$ cat config.mk
export PLATFORM = ihp-sg13g2
export DESIGN_NAME = note_period_classifier
export DESIGN_NICKNAME = d
export VERILOG_FILES = /design/src/rtl/note_period_classifier.sv
export SDC_FILE = /design/constraint.sdc
export NUM_CORES = 1
export LEC_CHECK = 0
export BUFFER_PORTS_ARGS = -buffer_cell sg13g2_buf_2
export CAP_MARGIN = 10
export CELL_PAD_IN_SITES_DETAIL_PLACEMENT = 1
export CELL_PAD_IN_SITES_GLOBAL_PLACEMENT = 2
export CORE_MARGIN = 24
export CORE_UTILIZATION = 36
export DETAILED_ROUTE_END_ITERATION = 7
export GPL_ROUTABILITY_DRIVEN = 0
export MAX_ROUTING_LAYER = Metal4
export PLACE_DENSITY = 0.83
export SLEW_MARGIN = 20
export SYNTH_ARGS = -nofsm -noshare
export SYNTH_HDL_FRONTEND = slang
export SYNTH_SLANG_ARGS = --single-unit
$ cat constraint.sdc
create_clock -name clk -period 4.3 [get_ports clk]
set_input_delay 0.43 -clock clk [delete_from_list [all_inputs] [get_ports clk]]
set_output_delay 0.43 -clock clk [all_outputs]
set_load 0.02 [all_outputs]
$ cat src/rtl/note_period_classifier.sv
// note_period_classifier: times full periods of a square wave and locks onto a table note
// after STABLE_CNT consecutive matches. `NOTE_PERIOD_OUT_EN adds period_out/period_strobe.
module note_period_classifier #(
   parameter int                          NUM_NOTES    = 8,
   parameter int                          NOTE_W       = 3,
   parameter int                          CNT_W        = 16,
   parameter logic [NUM_NOTES*CNT_W-1:0]  NOTE_PERIODS = {16'd4883, 16'd5208, 16'd5864, 16'd6510,
                                                         16'd7237, 16'd8013, 16'd8929, 16'd9766},
   parameter int                          TOL          = 100,
   parameter int                          STABLE_CNT   = 3,
   parameter int                          MAX_PERIOD   = 12000
) (
   input  logic              clk,
   input  logic              reset,
   input  logic              waveform,
   output logic [NOTE_W-1:0] note_out,
   output logic              note_valid,
   output logic              note_change,
   output logic              silence
`ifdef NOTE_PERIOD_OUT_EN
   ,
   output logic [CNT_W-1:0]  period_out,
   output logic              period_strobe
`endif
);

   localparam int                STAGES   = 1;
   localparam logic [CNT_W-1:0]  MAX_V    = CNT_W'(MAX_PERIOD);
   localparam logic [CNT_W:0]    TOL_V    = (CNT_W+1)'(TOL);
   localparam logic [3:0]        STABLE_V = 4'(STABLE_CNT);

   typedef enum logic [1:0] {IDLE, MEASURE, LOCKED} state_t;

   logic sync1_q, sync2_q, prev_q;
   logic rise, timeout;

   always_ff @(posedge clk or posedge reset) begin
      if (reset) begin
         sync1_q <= 1'b0;
         sync2_q <= 1'b0;
         prev_q  <= 1'b0;
      end else begin
         sync1_q <= waveform;
         sync2_q <= sync1_q;
         prev_q  <= sync2_q;
      end
   end

   assign rise = sync2_q & ~prev_q;

   // Rise beats timeout so a period of exactly MAX_PERIOD is still classified.
   logic [CNT_W-1:0] cnt_q, cnt_d, period_q;
   assign timeout = (cnt_q == MAX_V) & ~rise;

   always_comb begin
      cnt_d = cnt_q;
      if (rise)
         cnt_d = CNT_W'(1);
      else if (cnt_q != MAX_V)
         cnt_d = cnt_q + CNT_W'(1);
   end

   state_t            state_q, state_d;
   logic [STAGES:0]   vld_pipe_q;
   logic              match_q;
   logic [NOTE_W-1:0] idx_q;

   always_ff @(posedge clk or posedge reset) begin
      if (reset) begin
         cnt_q      <= '0;
         period_q   <= '0;
         vld_pipe_q <= '0;
      end else begin
         cnt_q      <= cnt_d;
         if (rise)
            period_q <= cnt_q;
         vld_pipe_q <= {vld_pipe_q[STAGES-1:0], rise & (state_q != IDLE)};
      end
   end

   logic [NUM_NOTES-1:0] hit_vec;
   logic [NOTE_W-1:0]    hit_idx;

   for (genvar g = 0; g < NUM_NOTES; g++) begin : g_win
      logic signed [CNT_W:0] diff;
      logic        [CNT_W:0] adiff;
      assign diff       = $signed({1'b0, period_q}) - $signed({1'b0, NOTE_PERIODS[g*CNT_W +: CNT_W]});
      assign adiff      = diff[CNT_W] ? $unsigned(-diff) : $unsigned(diff);
      assign hit_vec[g] = (adiff <= TOL_V);
   end

   // Descending scan so the lowest matching index wins on overlapping windows.
   always_comb begin
      hit_idx = '0;
      for (int i = NUM_NOTES-1; i >= 0; i--)
         if (hit_vec[i])
            hit_idx = NOTE_W'(i);
   end

   always_ff @(posedge clk or posedge reset) begin
      if (reset) begin
         match_q <= 1'b0;
         idx_q   <= '0;
      end else begin
         match_q <= |hit_vec;
         idx_q   <= hit_idx;
      end
   end

   logic [NOTE_W-1:0] cand_q, cand_d, note_q, note_d;
   logic [3:0]        run_q, run_d;
   logic              valid_q, valid_d, change_q, change_d, silence_q, silence_d;

   always_ff @(posedge clk or posedge reset) begin
      if (reset) begin
         state_q   <= IDLE;
         cand_q    <= '0;
         run_q     <= '0;
         note_q    <= '0;
         valid_q   <= 1'b0;
         change_q  <= 1'b0;
         silence_q <= 1'b1;
      end else begin
         state_q   <= state_d;
         cand_q    <= cand_d;
         run_q     <= run_d;
         note_q    <= note_d;
         valid_q   <= valid_d;
         change_q  <= change_d;
         silence_q <= silence_d;
      end
   end

   always_comb begin
      state_d   = state_q;
      cand_d    = cand_q;
      run_d     = run_q;
      note_d    = note_q;
      valid_d   = valid_q;
      change_d  = 1'b0;
      silence_d = silence_q;
      if (timeout) begin
         state_d   = IDLE;
         valid_d   = 1'b0;
         silence_d = 1'b1;
         run_d     = '0;
      end else begin
         if (rise) begin
            silence_d = 1'b0;
            if (state_q == IDLE)
               state_d = MEASURE;
         end
         if (vld_pipe_q[STAGES] && state_q != IDLE) begin
            if (!match_q)
               run_d = '0;
            else if (idx_q == cand_q)
               run_d = (run_q >= STABLE_V) ? run_q : run_q + 4'd1;
            else begin
               cand_d = idx_q;
               run_d  = 4'd1;
            end
            // While locked, a new candidate only takes over once it is itself stable.
            if (match_q && run_d >= STABLE_V) begin
               if (state_q == MEASURE) begin
                  state_d  = LOCKED;
                  note_d   = cand_d;
                  valid_d  = 1'b1;
                  change_d = 1'b1;
               end else if (cand_d != note_q) begin
                  note_d   = cand_d;
                  change_d = 1'b1;
               end
            end
         end
      end
   end

   assign note_out    = note_q;
   assign note_valid  = valid_q;
   assign note_change = change_q;
   assign silence     = silence_q;

`ifdef NOTE_PERIOD_OUT_EN
   logic strobe_q;
   always_ff @(posedge clk or posedge reset) begin
      if (reset)
         strobe_q <= 1'b0;
      else
         strobe_q <= rise;
   end
   assign period_out    = period_q;
   assign period_strobe = strobe_q;
`endif

endmodule

==> flow_summary.yaml, run 1 <==
status:
  status: "finished clean"
critical_path:
  worstRegToRegCells: 11
  cp-start-kind: "register"
  crit_path_end_kind: "register"
  path_cells: "buf_1 -> buf_1 -> nor3_2 -> a221oi_1 -> o21ai_1 -> buf_1 -> and2_1 -> o21ai_1 -> a221oi_1 -> o21ai_1 -> or4_1"
  cp.buffers_inverters: 3
  reg2reg_slack_ps: 1590
  path_class: "reg2reg"
  worst_path_max_delay_cell: "o21ai_1"
  reg2reg_from: "period_q[1]$_DFFE_PP0P_"
  worst_path_largest_cell_delay_ps: 310
  critPathArrivalTime_ps: 2770
  r2r_end: "match_q$_DFF_PP0_"
  crit_required_ps: 4350
  crit_family: "compound AO/OA/AOI/OAI gates"
  path_max_fanout: 8
yosys:
  synthCells: 766
  ys_top_cells_by_area: "dfrbpq_1 28%, o21ai_1 8.0%, nand2_1 6.2%, nor2_1 5.4%, a21oi_1 5.1%"
  yosysSeqAreaShare_pct: 28.4
  ys_seq_elements: 56
  synth_top_area_share_pct: 28.4
  syn-cell-area_mm2: 0.00966
  syn_avg_cell_area_um2: 12.6
  synth_nets: 769
  ys_types: 35
  yosysWarnings: 1
  yosysTopAreaCell: "dfrbpq_1"
global_routing:
  grt_max_degree: 9
  gr-usage-all-layers_pct: 11.0
  grt_pass1_wl_um: 41700
  grt_pass1_vias: 5945
  grt_remaining_overflow: 0
  antenna_found_initial: 0
drt:
  num_vias: 5925
  viasPerCell: 7.49
  wl_per_cell_um: 34.0
  routed_wl_um: 26900
  drtIter0Drc: 405
  drtAntennaViolNets: 0
  drc: 0
  drt-pass1-iter-count: 4
power:
  peakVddDrop_mv: 1.85
  p_sw_share_pct: 26.5
  clkPwrFrac_pct: 20.0
  powerDensity_mw_per_mm2: 137
  leakage_uw: 0.953
  total_power_uw: 1360
  p_switching_uw: 361
  internal-power_uw: 997
  seq_power_share_pct: 57.2
  power_frac_comb_pct: 22.9
cells_and_area:
  drive_above_1_share_pct: 3.67
  diodes: 0
  layout_commonest_cell: "o21ai_1"
  layout_common_cells: "85 x o21ai_1, 83 x nand2_1, 78 x buf_1"
  syn_to_final_growth_pct: 2.50
  nets: 796
clock_tree:
  postCtsSetupBuffers: 0
  h-tree-depth: 3
  numClockSinks: 56
  clk_latency_ps: 170
  cts_max_path_buffers: 2
  hold_buffers: 0
  cts_tree: "built"
  clkTransAtPathRegs_ps: 30
  numCtsBuffers: 9
  post_cts_resize_count: 0
  root_buffer: "buf_8"
job:
  drv_cap: 0
floorplanning:
  dieArea_mm2: 0.0449
  rows: 42
  die_x_um: 212
  core_mm2: 0.0260
  io_pins: 9
  start_util_pct: 37.2
  die_h_um: 212
  taps: 0
worst_hold_path:
  hold_depth: 0
  min_delay_worst_endpoint: "sync2_q$_DFF_PP0_"
  hold_class: "reg2reg"
  hp-start: "sync1_q$_DFF_PP0_"
sta:
  hold_viol: 0
  fmax_mhz: 369
  drv_fanout: 0
  tightest_slew_ps: 535
  setup_tns_ps: 0
  slew_violations: 0
  relSlewSlack_pct: 78.7
  clock_skew_ps: 3.23
  setup_viol: 0
  finalCriticalPeriod_ps: 2710
  finalCritPeriodShare_pct: 63.1
  rsz0062_at_grt: "no"
placed_design:
  dp_hpwl_um: 21700
  io_buffers: 8
-- per-layer routing --
| metal | global-route usage [%] | routed length (µm) | vias to the layer above |
|---|---|---|---|
| Metal1 | - | - | 2792 |
| Metal3 | 12.6 | 12100 | 277 |
| Metal5 | - | 0 | - |
| Metal4 | 0.594 | 2110 | 0 |
| Metal2 | 19.3 | 12700 | 2856 |
-- cells in the mapped netlist (all sizes together) --
cell type / instances
a22oi: 14
nand4: 18
and2: 16
nand3: 41
o21ai: 85
or3: 5
a21o: 17
nand3b: 4
inv: 25
xor2: 8
buf: 70
a221oi: 21
dfrbpq: 56
nand2: 85
nor3: 36
xnor2: 32
nor4: 21
nand2b: 17
or2: 18
nor2: 74
or4: 8
and3: 3
and4: 5
mux2: 23
a21oi: 55
nor2b: 9
-- per-stage QoR --
stage | hold slack, ps | std cells | instance area, µm² | utilization, % | worst slack (ps)
floorplan | 184 | 766 | 9660 | - | 2650
global placement | 184 | 782 | 9690 | 37.3 | 1740
detailed placement | 185 | 782 | 9690 | 37.3 | 1720
CTS | 193 | 791 | 9900 | 38.1 | 1700
global route | 195 | 791 | 9900 | 38.1 | 1460
finish | 193 | 791 | 9900 | 38.1 | 1590
-- flip-flops by register name, summed over array words and instances (netlist names) --
register     flops
sync2_q          1
idx_q            3
match_q          1
vld_pipe_q       2
note_valid       1
silence          1
sync1_q          1
state_q          2
cand_q           3
period_q        16
run_q            4
prev_q           1
note_out         3
note_change      1
cnt_q           16
-- worst max path at each step --
stage / from / endpoint / cells past startpoint
floorplan: period_q[4]$_DFFE_PP0P_ / match_q$_DFF_PP0_ / 10
global placement: period_q[1]$_DFFE_PP0P_ / match_q$_DFF_PP0_ / 11
detailed placement: period_q[1]$_DFFE_PP0P_ / match_q$_DFF_PP0_ / 11
global route: period_q[1]$_DFFE_PP0P_ / match_q$_DFF_PP0_ / 11
CTS: period_q[1]$_DFFE_PP0P_ / match_q$_DFF_PP0_ / 11
finish: period_q[1]$_DFFE_PP0P_ / match_q$_DFF_PP0_ / 11
-- power groups by stage --
stage	combinational, µW	clock (µW)	sequential [µW]
after floorplan	241	0	764
after global placement	292	0	781
after detailed placement	300	0	782
after CTS	301	279	775
after global routing	336	296	779
final	311	271	777
-- worst reg2reg max path, stage delays in order, from the launching register on --
cell	delay, ps
dfrbpq_1	260
buf_1	160
buf_1	170
nor3_2	300
a221oi_1	190
o21ai_1	310
buf_1	240
and2_1	160
o21ai_1	90
a221oi_1	270
o21ai_1	210
or4_1	230
-- area by class of cell --
type | count | area, µm²
fill | 2005 | 16100
multi-input combinational | 615 | 6170
sequential | 56 | 2740
timing repair buffer | 86 | 639
clock buffer | 9 | 212
inverter | 25 | 140
-- cells by family (layout without fill, tap and decap cells) --
kind of cell | Yosys count | in the layout | synth area share, %
AOI/OAI and AO/OA | 192 | 192 | 20.2
xor gates and xnor gates | 40 | 40 | 6.01
buffers and inverters | 95 | 120 | 7.76
DFF | 56 | 56 | 28.4
muxes | 23 | 23 | 4.32
and+or+nand+nor | 360 | 360 | 33.3
Power figures use the tool's default switching activity.
==> run 2: changes to the inputs <==
--- a/config.mk
+++ b/config.mk
@@ -14,7 +14,7 @@
 export DETAILED_ROUTE_END_ITERATION = 7
 export GPL_ROUTABILITY_DRIVEN = 0
 export MAX_ROUTING_LAYER = Metal4
-export PLACE_DENSITY = 0.83
+export PLACE_DENSITY = 0.86
 export SLEW_MARGIN = 20
 export SYNTH_ARGS = -nofsm -noshare
 export SYNTH_HDL_FRONTEND = slang
==> constraint.sdc (replaced) <==
create_clock -name clk -period 2.4 [get_ports clk]
set_input_delay 0.24 -clock clk [delete_from_list [all_inputs] [get_ports clk]]
set_output_delay 0.24 -clock clk [all_outputs]
set_load 0.02 [all_outputs]
==> flow_summary.yaml, run 2 (same netlist as run 1, synthesis figures left out) <==
cells_and_area:
  drive_above_1_share_pct: 4.31
  fin_util_pct: 38.8
  nets: 818
  multiInputGateArea_mm2: 0.00617
  fillers: 1989
  layout_commonest_cell: "buf_1"
  largestRegisters: "cnt_q (16), period_q (16), run_q (4)"
  syn_to_final_growth_pct: 4.32
  diodes: 0
  final-seq-area_mm2: 0.00274
  layout_common_cells: "94 x buf_1, 85 x o21ai_1, 83 x nand2_1"
drt:
  drt-pass1-iter-count: 4
  wl_per_cell_um: 33.3
  routed_wl_um: 27100
  drc: 0
  viasPerCell: 7.37
  drtAntennaViolNets: 0
  drtIter0Drc: 402
  num_vias: 5993
global_routing:
  grt_max_degree: 9
  grt_remaining_overflow: 0
  antenna_found_initial: 0
  grt_pass1_vias: 6069
  gr-usage-all-layers_pct: 10.9
  grt_pass1_wl_um: 42000
sta:
  finalCritPeriodShare_pct: 92.0
  fmax_mhz: 453
  hold_viol: 0
  relSlewSlack_pct: 81.5
  setup_viol: 0
  clock_skew_ps: 4.14
  drv_fanout: 0
  setup_tns_ps: 0
  slew_violations: 0
  tightest_slew_ps: 463
  rsz0062_at_grt: "no"
  finalCriticalPeriod_ps: 2210
floorplanning:
  core_mm2: 0.0260
  start_util_pct: 37.2
  io_pins: 9
  dieArea_mm2: 0.0449
  die_h_um: 212
  rows: 42
  taps: 0
  die_x_um: 212
critical_path:
  cp.buffers_inverters: 2
  reg2reg_slack_ps: 190
  cp-start-kind: "register"
  critPathArrivalTime_ps: 2260
  crit_family: "simple AND/OR/NAND/NOR gates"
  worst_path_max_delay_cell: "and4_1"
  r2r_end: "match_q$_DFF_PP0_"
  path_cells: "buf_1 -> buf_2 -> nand2b_1 -> nor4_2 -> and4_1 -> nor4_1 -> nor4_1 -> o21ai_1 -> nand2_1 -> o21ai_1 -> or4_1"
  path_class: "reg2reg"
  crit_required_ps: 2450
  worst_path_largest_cell_delay_ps: 300
  worstRegToRegCells: 11
  reg2reg_from: "period_q[6]$_DFFE_PP0P_"
  path_max_fanout: 8
  crit_path_end_kind: "register"
power:
  p_switching_uw: 645
  power_frac_comb_pct: 23.7
  powerDensity_mw_per_mm2: 243
  internal-power_uw: 1800
  leakage_uw: 0.941
  seq_power_share_pct: 56.5
  peakVddDrop_mv: 2.92
  clkPwrFrac_pct: 19.8
  p_sw_share_pct: 26.4
clock_tree:
  hold_buffers: 0
  h-tree-depth: 3
  cts_tree: "built"
  clk_latency_ps: 170
  post_cts_resize_count: 0
  clkTransAtPathRegs_ps: 30
  numClockSinks: 56
  cts_max_path_buffers: 2
  numCtsBuffers: 9
  root_buffer: "buf_8"
  postCtsSetupBuffers: 0
worst_hold_path:
  min_delay_worst_endpoint: "sync1_q$_DFF_PP0_"
  hold_class: "in2reg"
  hp-start: "waveform"
  hold_depth: 1
status:
  status: "finished clean"
job:
  drv_cap: 0
placed_design:
  dp_hpwl_um: 22200
  io_buffers: 8
run 2: cell count changes in the layout (fill, tap and decap cells not counted), sizes merged:
| cell | previous run | this run |
|---|---|---|
| buf | 95 | 117 |
run 2: cell type report:
class                      count  area share, %
sequential                    56           27.2
inverter                      25           1.39
multi-input combinational    615           61.2
clock buffer                   9           2.11
timing repair buffer         108           8.08
run 2: power by group through the flow:
stage / combinational (µW) / sequential, µW / clock (µW)
after floorplan: 432 / 1370 / 0
after detailed placement: 560 / 1390 / 0
after CTS: 562 / 1380 / 493
after global placement: 544 / 1390 / 0
after global routing: 630 / 1390 / 522
final: 580 / 1380 / 484
run 2: how the worst max path moves through the flow:
stage	to	startpoint	depth (start not counted)	slack, ps
after floorplan	match_q$_DFF_PP0_	period_q[4]$_DFFE_PP0P_	10	750
after global placement	match_q$_DFF_PP0_	period_q[1]$_DFFE_PP0P_	11	310
after detailed placement	match_q$_DFF_PP0_	period_q[1]$_DFFE_PP0P_	11	220
after CTS	match_q$_DFF_PP0_	period_q[1]$_DFFE_PP0P_	11	210
after global routing	match_q$_DFF_PP0_	period_q[4]$_DFFE_PP0P_	11	40
final	match_q$_DFF_PP0_	period_q[6]$_DFFE_PP0P_	11	190
run 2: metrics by stage:
stage	cell area (µm²)	hold WS [ps]	std cells	worst slack, ps	total power, µW
finish	10100	156	813	193	2440
global route	10100	137	813	39.6	2540
CTS	10100	145	810	212	2440
detailed placement	9840	185	801	217	1950
global placement	9840	185	801	309	1930
floorplan	9660	184	766	755	1800
run 2: routing by layer:
metal / global-route usage (%) / routed length [µm] / up-vias
Metal2: 19.6 / 13000 / 2893
Metal4: 0.185 / 1700 / 0
Metal1: - / - / 2848
Metal3: 12.5 / 12300 / 252
Metal5: - / 0 / -
==> run 3: changes to the inputs <==
--- a/config.mk
+++ b/config.mk
@@ -13,8 +13,9 @@
 export CORE_UTILIZATION = 36
 export DETAILED_ROUTE_END_ITERATION = 7
 export GPL_ROUTABILITY_DRIVEN = 0
+export HOLD_SLACK_MARGIN = 0.12
 export MAX_ROUTING_LAYER = Metal4
-export PLACE_DENSITY = 0.86
+export PLACE_DENSITY = 0.83
 export SLEW_MARGIN = 20
 export SYNTH_ARGS = -nofsm -noshare
 export SYNTH_HDL_FRONTEND = slang
==> constraint.sdc (replaced) <==
create_clock -name clk -period 2.57 [get_ports clk]
set_input_delay 0.257 -clock clk [delete_from_list [all_inputs] [get_ports clk]]
set_output_delay 0.257 -clock clk [all_outputs]
set_load 0.02 [all_outputs]
==> flow_summary.yaml, run 3 (same netlist as run 1, synthesis figures left out) <==
job:
  drv_cap: 0
power:
  peakVddDrop_mv: 5.61
  total_power_uw: 2280
  powerDensity_mw_per_mm2: 229
  leakage_uw: 0.949
placed_design:
  dp_hpwl_um: 21900
  io_buffers: 8
critical_path:
  critPathArrivalTime_ps: 2440
  cp-start-kind: "register"
  worst_path_largest_cell_delay_ps: 330
  worst_path_max_delay_cell: "nor4_1"
  path_max_fanout: 8
  path_class: "reg2reg"
  path_cells: "buf_1 -> buf_1 -> nand4_1 -> a21oi_2 -> nor4_1 -> nor4_1 -> a221oi_1 -> a21o_1 -> or4_1"
  crit_required_ps: 2630
  crit_path_end_kind: "register"
floorplanning:
  die_x_um: 212
  rows: 42
  dieArea_mm2: 0.0449
  taps: 0
  die_h_um: 212
  core_mm2: 0.0260
  start_util_pct: 37.2
  io_pins: 9
clock_tree:
  hold_buffers: 0
  h-tree-depth: 3
  postCtsSetupBuffers: 0
  cts_tree: "built"
  numCtsBuffers: 9
  clkTransAtPathRegs_ps: 30
  clk_latency_ps: 180
  post_cts_resize_count: 0
  cts_max_path_buffers: 2
  numClockSinks: 56
  root_buffer: "buf_8"
global_routing:
  grt_pass1_vias: 5927
  grt_remaining_overflow: 0
  antenna_found_initial: 0
  grt_pass1_wl_um: 41200
  gr-usage-all-layers_pct: 10.8
  grt_max_degree: 9
cells_and_area:
  nets: 804
  diodes: 0
  layout_commonest_cell: "o21ai_1"
  layout_common_cells: "85 x o21ai_1, 83 x nand2_1, 83 x buf_1"
  fillers: 1993
  drive_above_1_share_pct: 4.01
  syn_to_final_growth_pct: 3.16
  largestRegisters: "cnt_q (16), period_q (16), run_q (4)"
drt:
  wl_metal2_um: 12700
  num_vias: 5928
  drt-pass1-iter-count: 4
  routed_wl_um: 26900
  drc: 0
  viasPerCell: 7.42
  wl_per_cell_um: 33.6
  drtIter0Drc: 396
  metal3WireLength_um: 12100
  top_layer: "Metal4"
  drtAntennaViolNets: 0
  wl_metal4_um: 2090
sta:
  relSlewSlack_pct: 76.1
  setup_tns_ps: 0
  slew_violations: 0
  tightest_slew_ps: 600
  clock_skew_ps: 2.86
  fmax_mhz: 420
  setup_viol: 0
  rsz0062_at_grt: "no"
  drv_fanout: 0
  hold_viol: 0
  finalCritPeriodShare_pct: 92.7
  finalCriticalPeriod_ps: 2380
worst_hold_path:
  hold_class: "in2reg"
status:
  status: "finished clean"
run 3: cell types whose count changed in the layout (fill, tap and decap cells not counted), sizes merged:
| cell | before | now |
|---|---|---|
| buf | 117 | 103 |
run 3: stage by stage:
stage	setup slack (ps)	instances	hold slack [ps]	cell area, µm²	util (%)
2_1_floorplan	925	766	184	9660	-
3_3_place_gp	210	790	184	9750	37.5
3_5_place_dp	287	790	186	9750	37.5
4_1_cts	266	799	155	9960	38.3
5_1_grt	42.8	799	149	9960	38.3
6_report	187	799	168	9960	38.3
run 3: cell type report:
type	count	area, µm²	area share, %
multi-input combinational	615	6170	61.9
inverter	25	140	1.40
sequential	56	2740	27.5
clock buffer	9	212	2.13
timing repair buffer	94	702	7.05
run 3: metal layers:
metal	up-vias	track usage, %
Metal1	2813	-
Metal2	2830	19.4
Metal3	285	12.3
Metal4	0	0.361
Metal5	-	-
run 3: path summary, 6_finish.rpt:
check / slack (ps) / cells past startpoint / startpoint / end
setup / recovery: 190 / 9 / period_q[7]$_DFFE_PP0P_ / match_q$_DFF_PP0_
hold / removal: 170 / 1 / waveform / sync1_q$_DFF_PP0_
setup reg to reg: 190 / 9 / period_q[7]$_DFFE_PP0P_ / match_q$_DFF_PP0_
hold reg to reg: 190 / 0 / sync1_q$_DFF_PP0_ / sync2_q$_DFF_PP0_
max in group asynchronous: 1610 / 4 / reset / note_out[2]$_DFFE_PP0P_
min in group asynchronous: 420 / 2 / reset / sync1_q$_DFF_PP0_
run 3: worst max-delay path, delay by kind of cell, from the launching register on:
family                 cells  cell delay [ps]
AOI/OAI and AO/OA          3              670
buffers and inverters      2              440
DFF                        1              280
and+or+nand+nor            4              870
run 3: where the power goes:
group	switching [µW]	internal, µW
combinational	351	176
clock	196	258
sequential	54.7	1240
total	602	1680
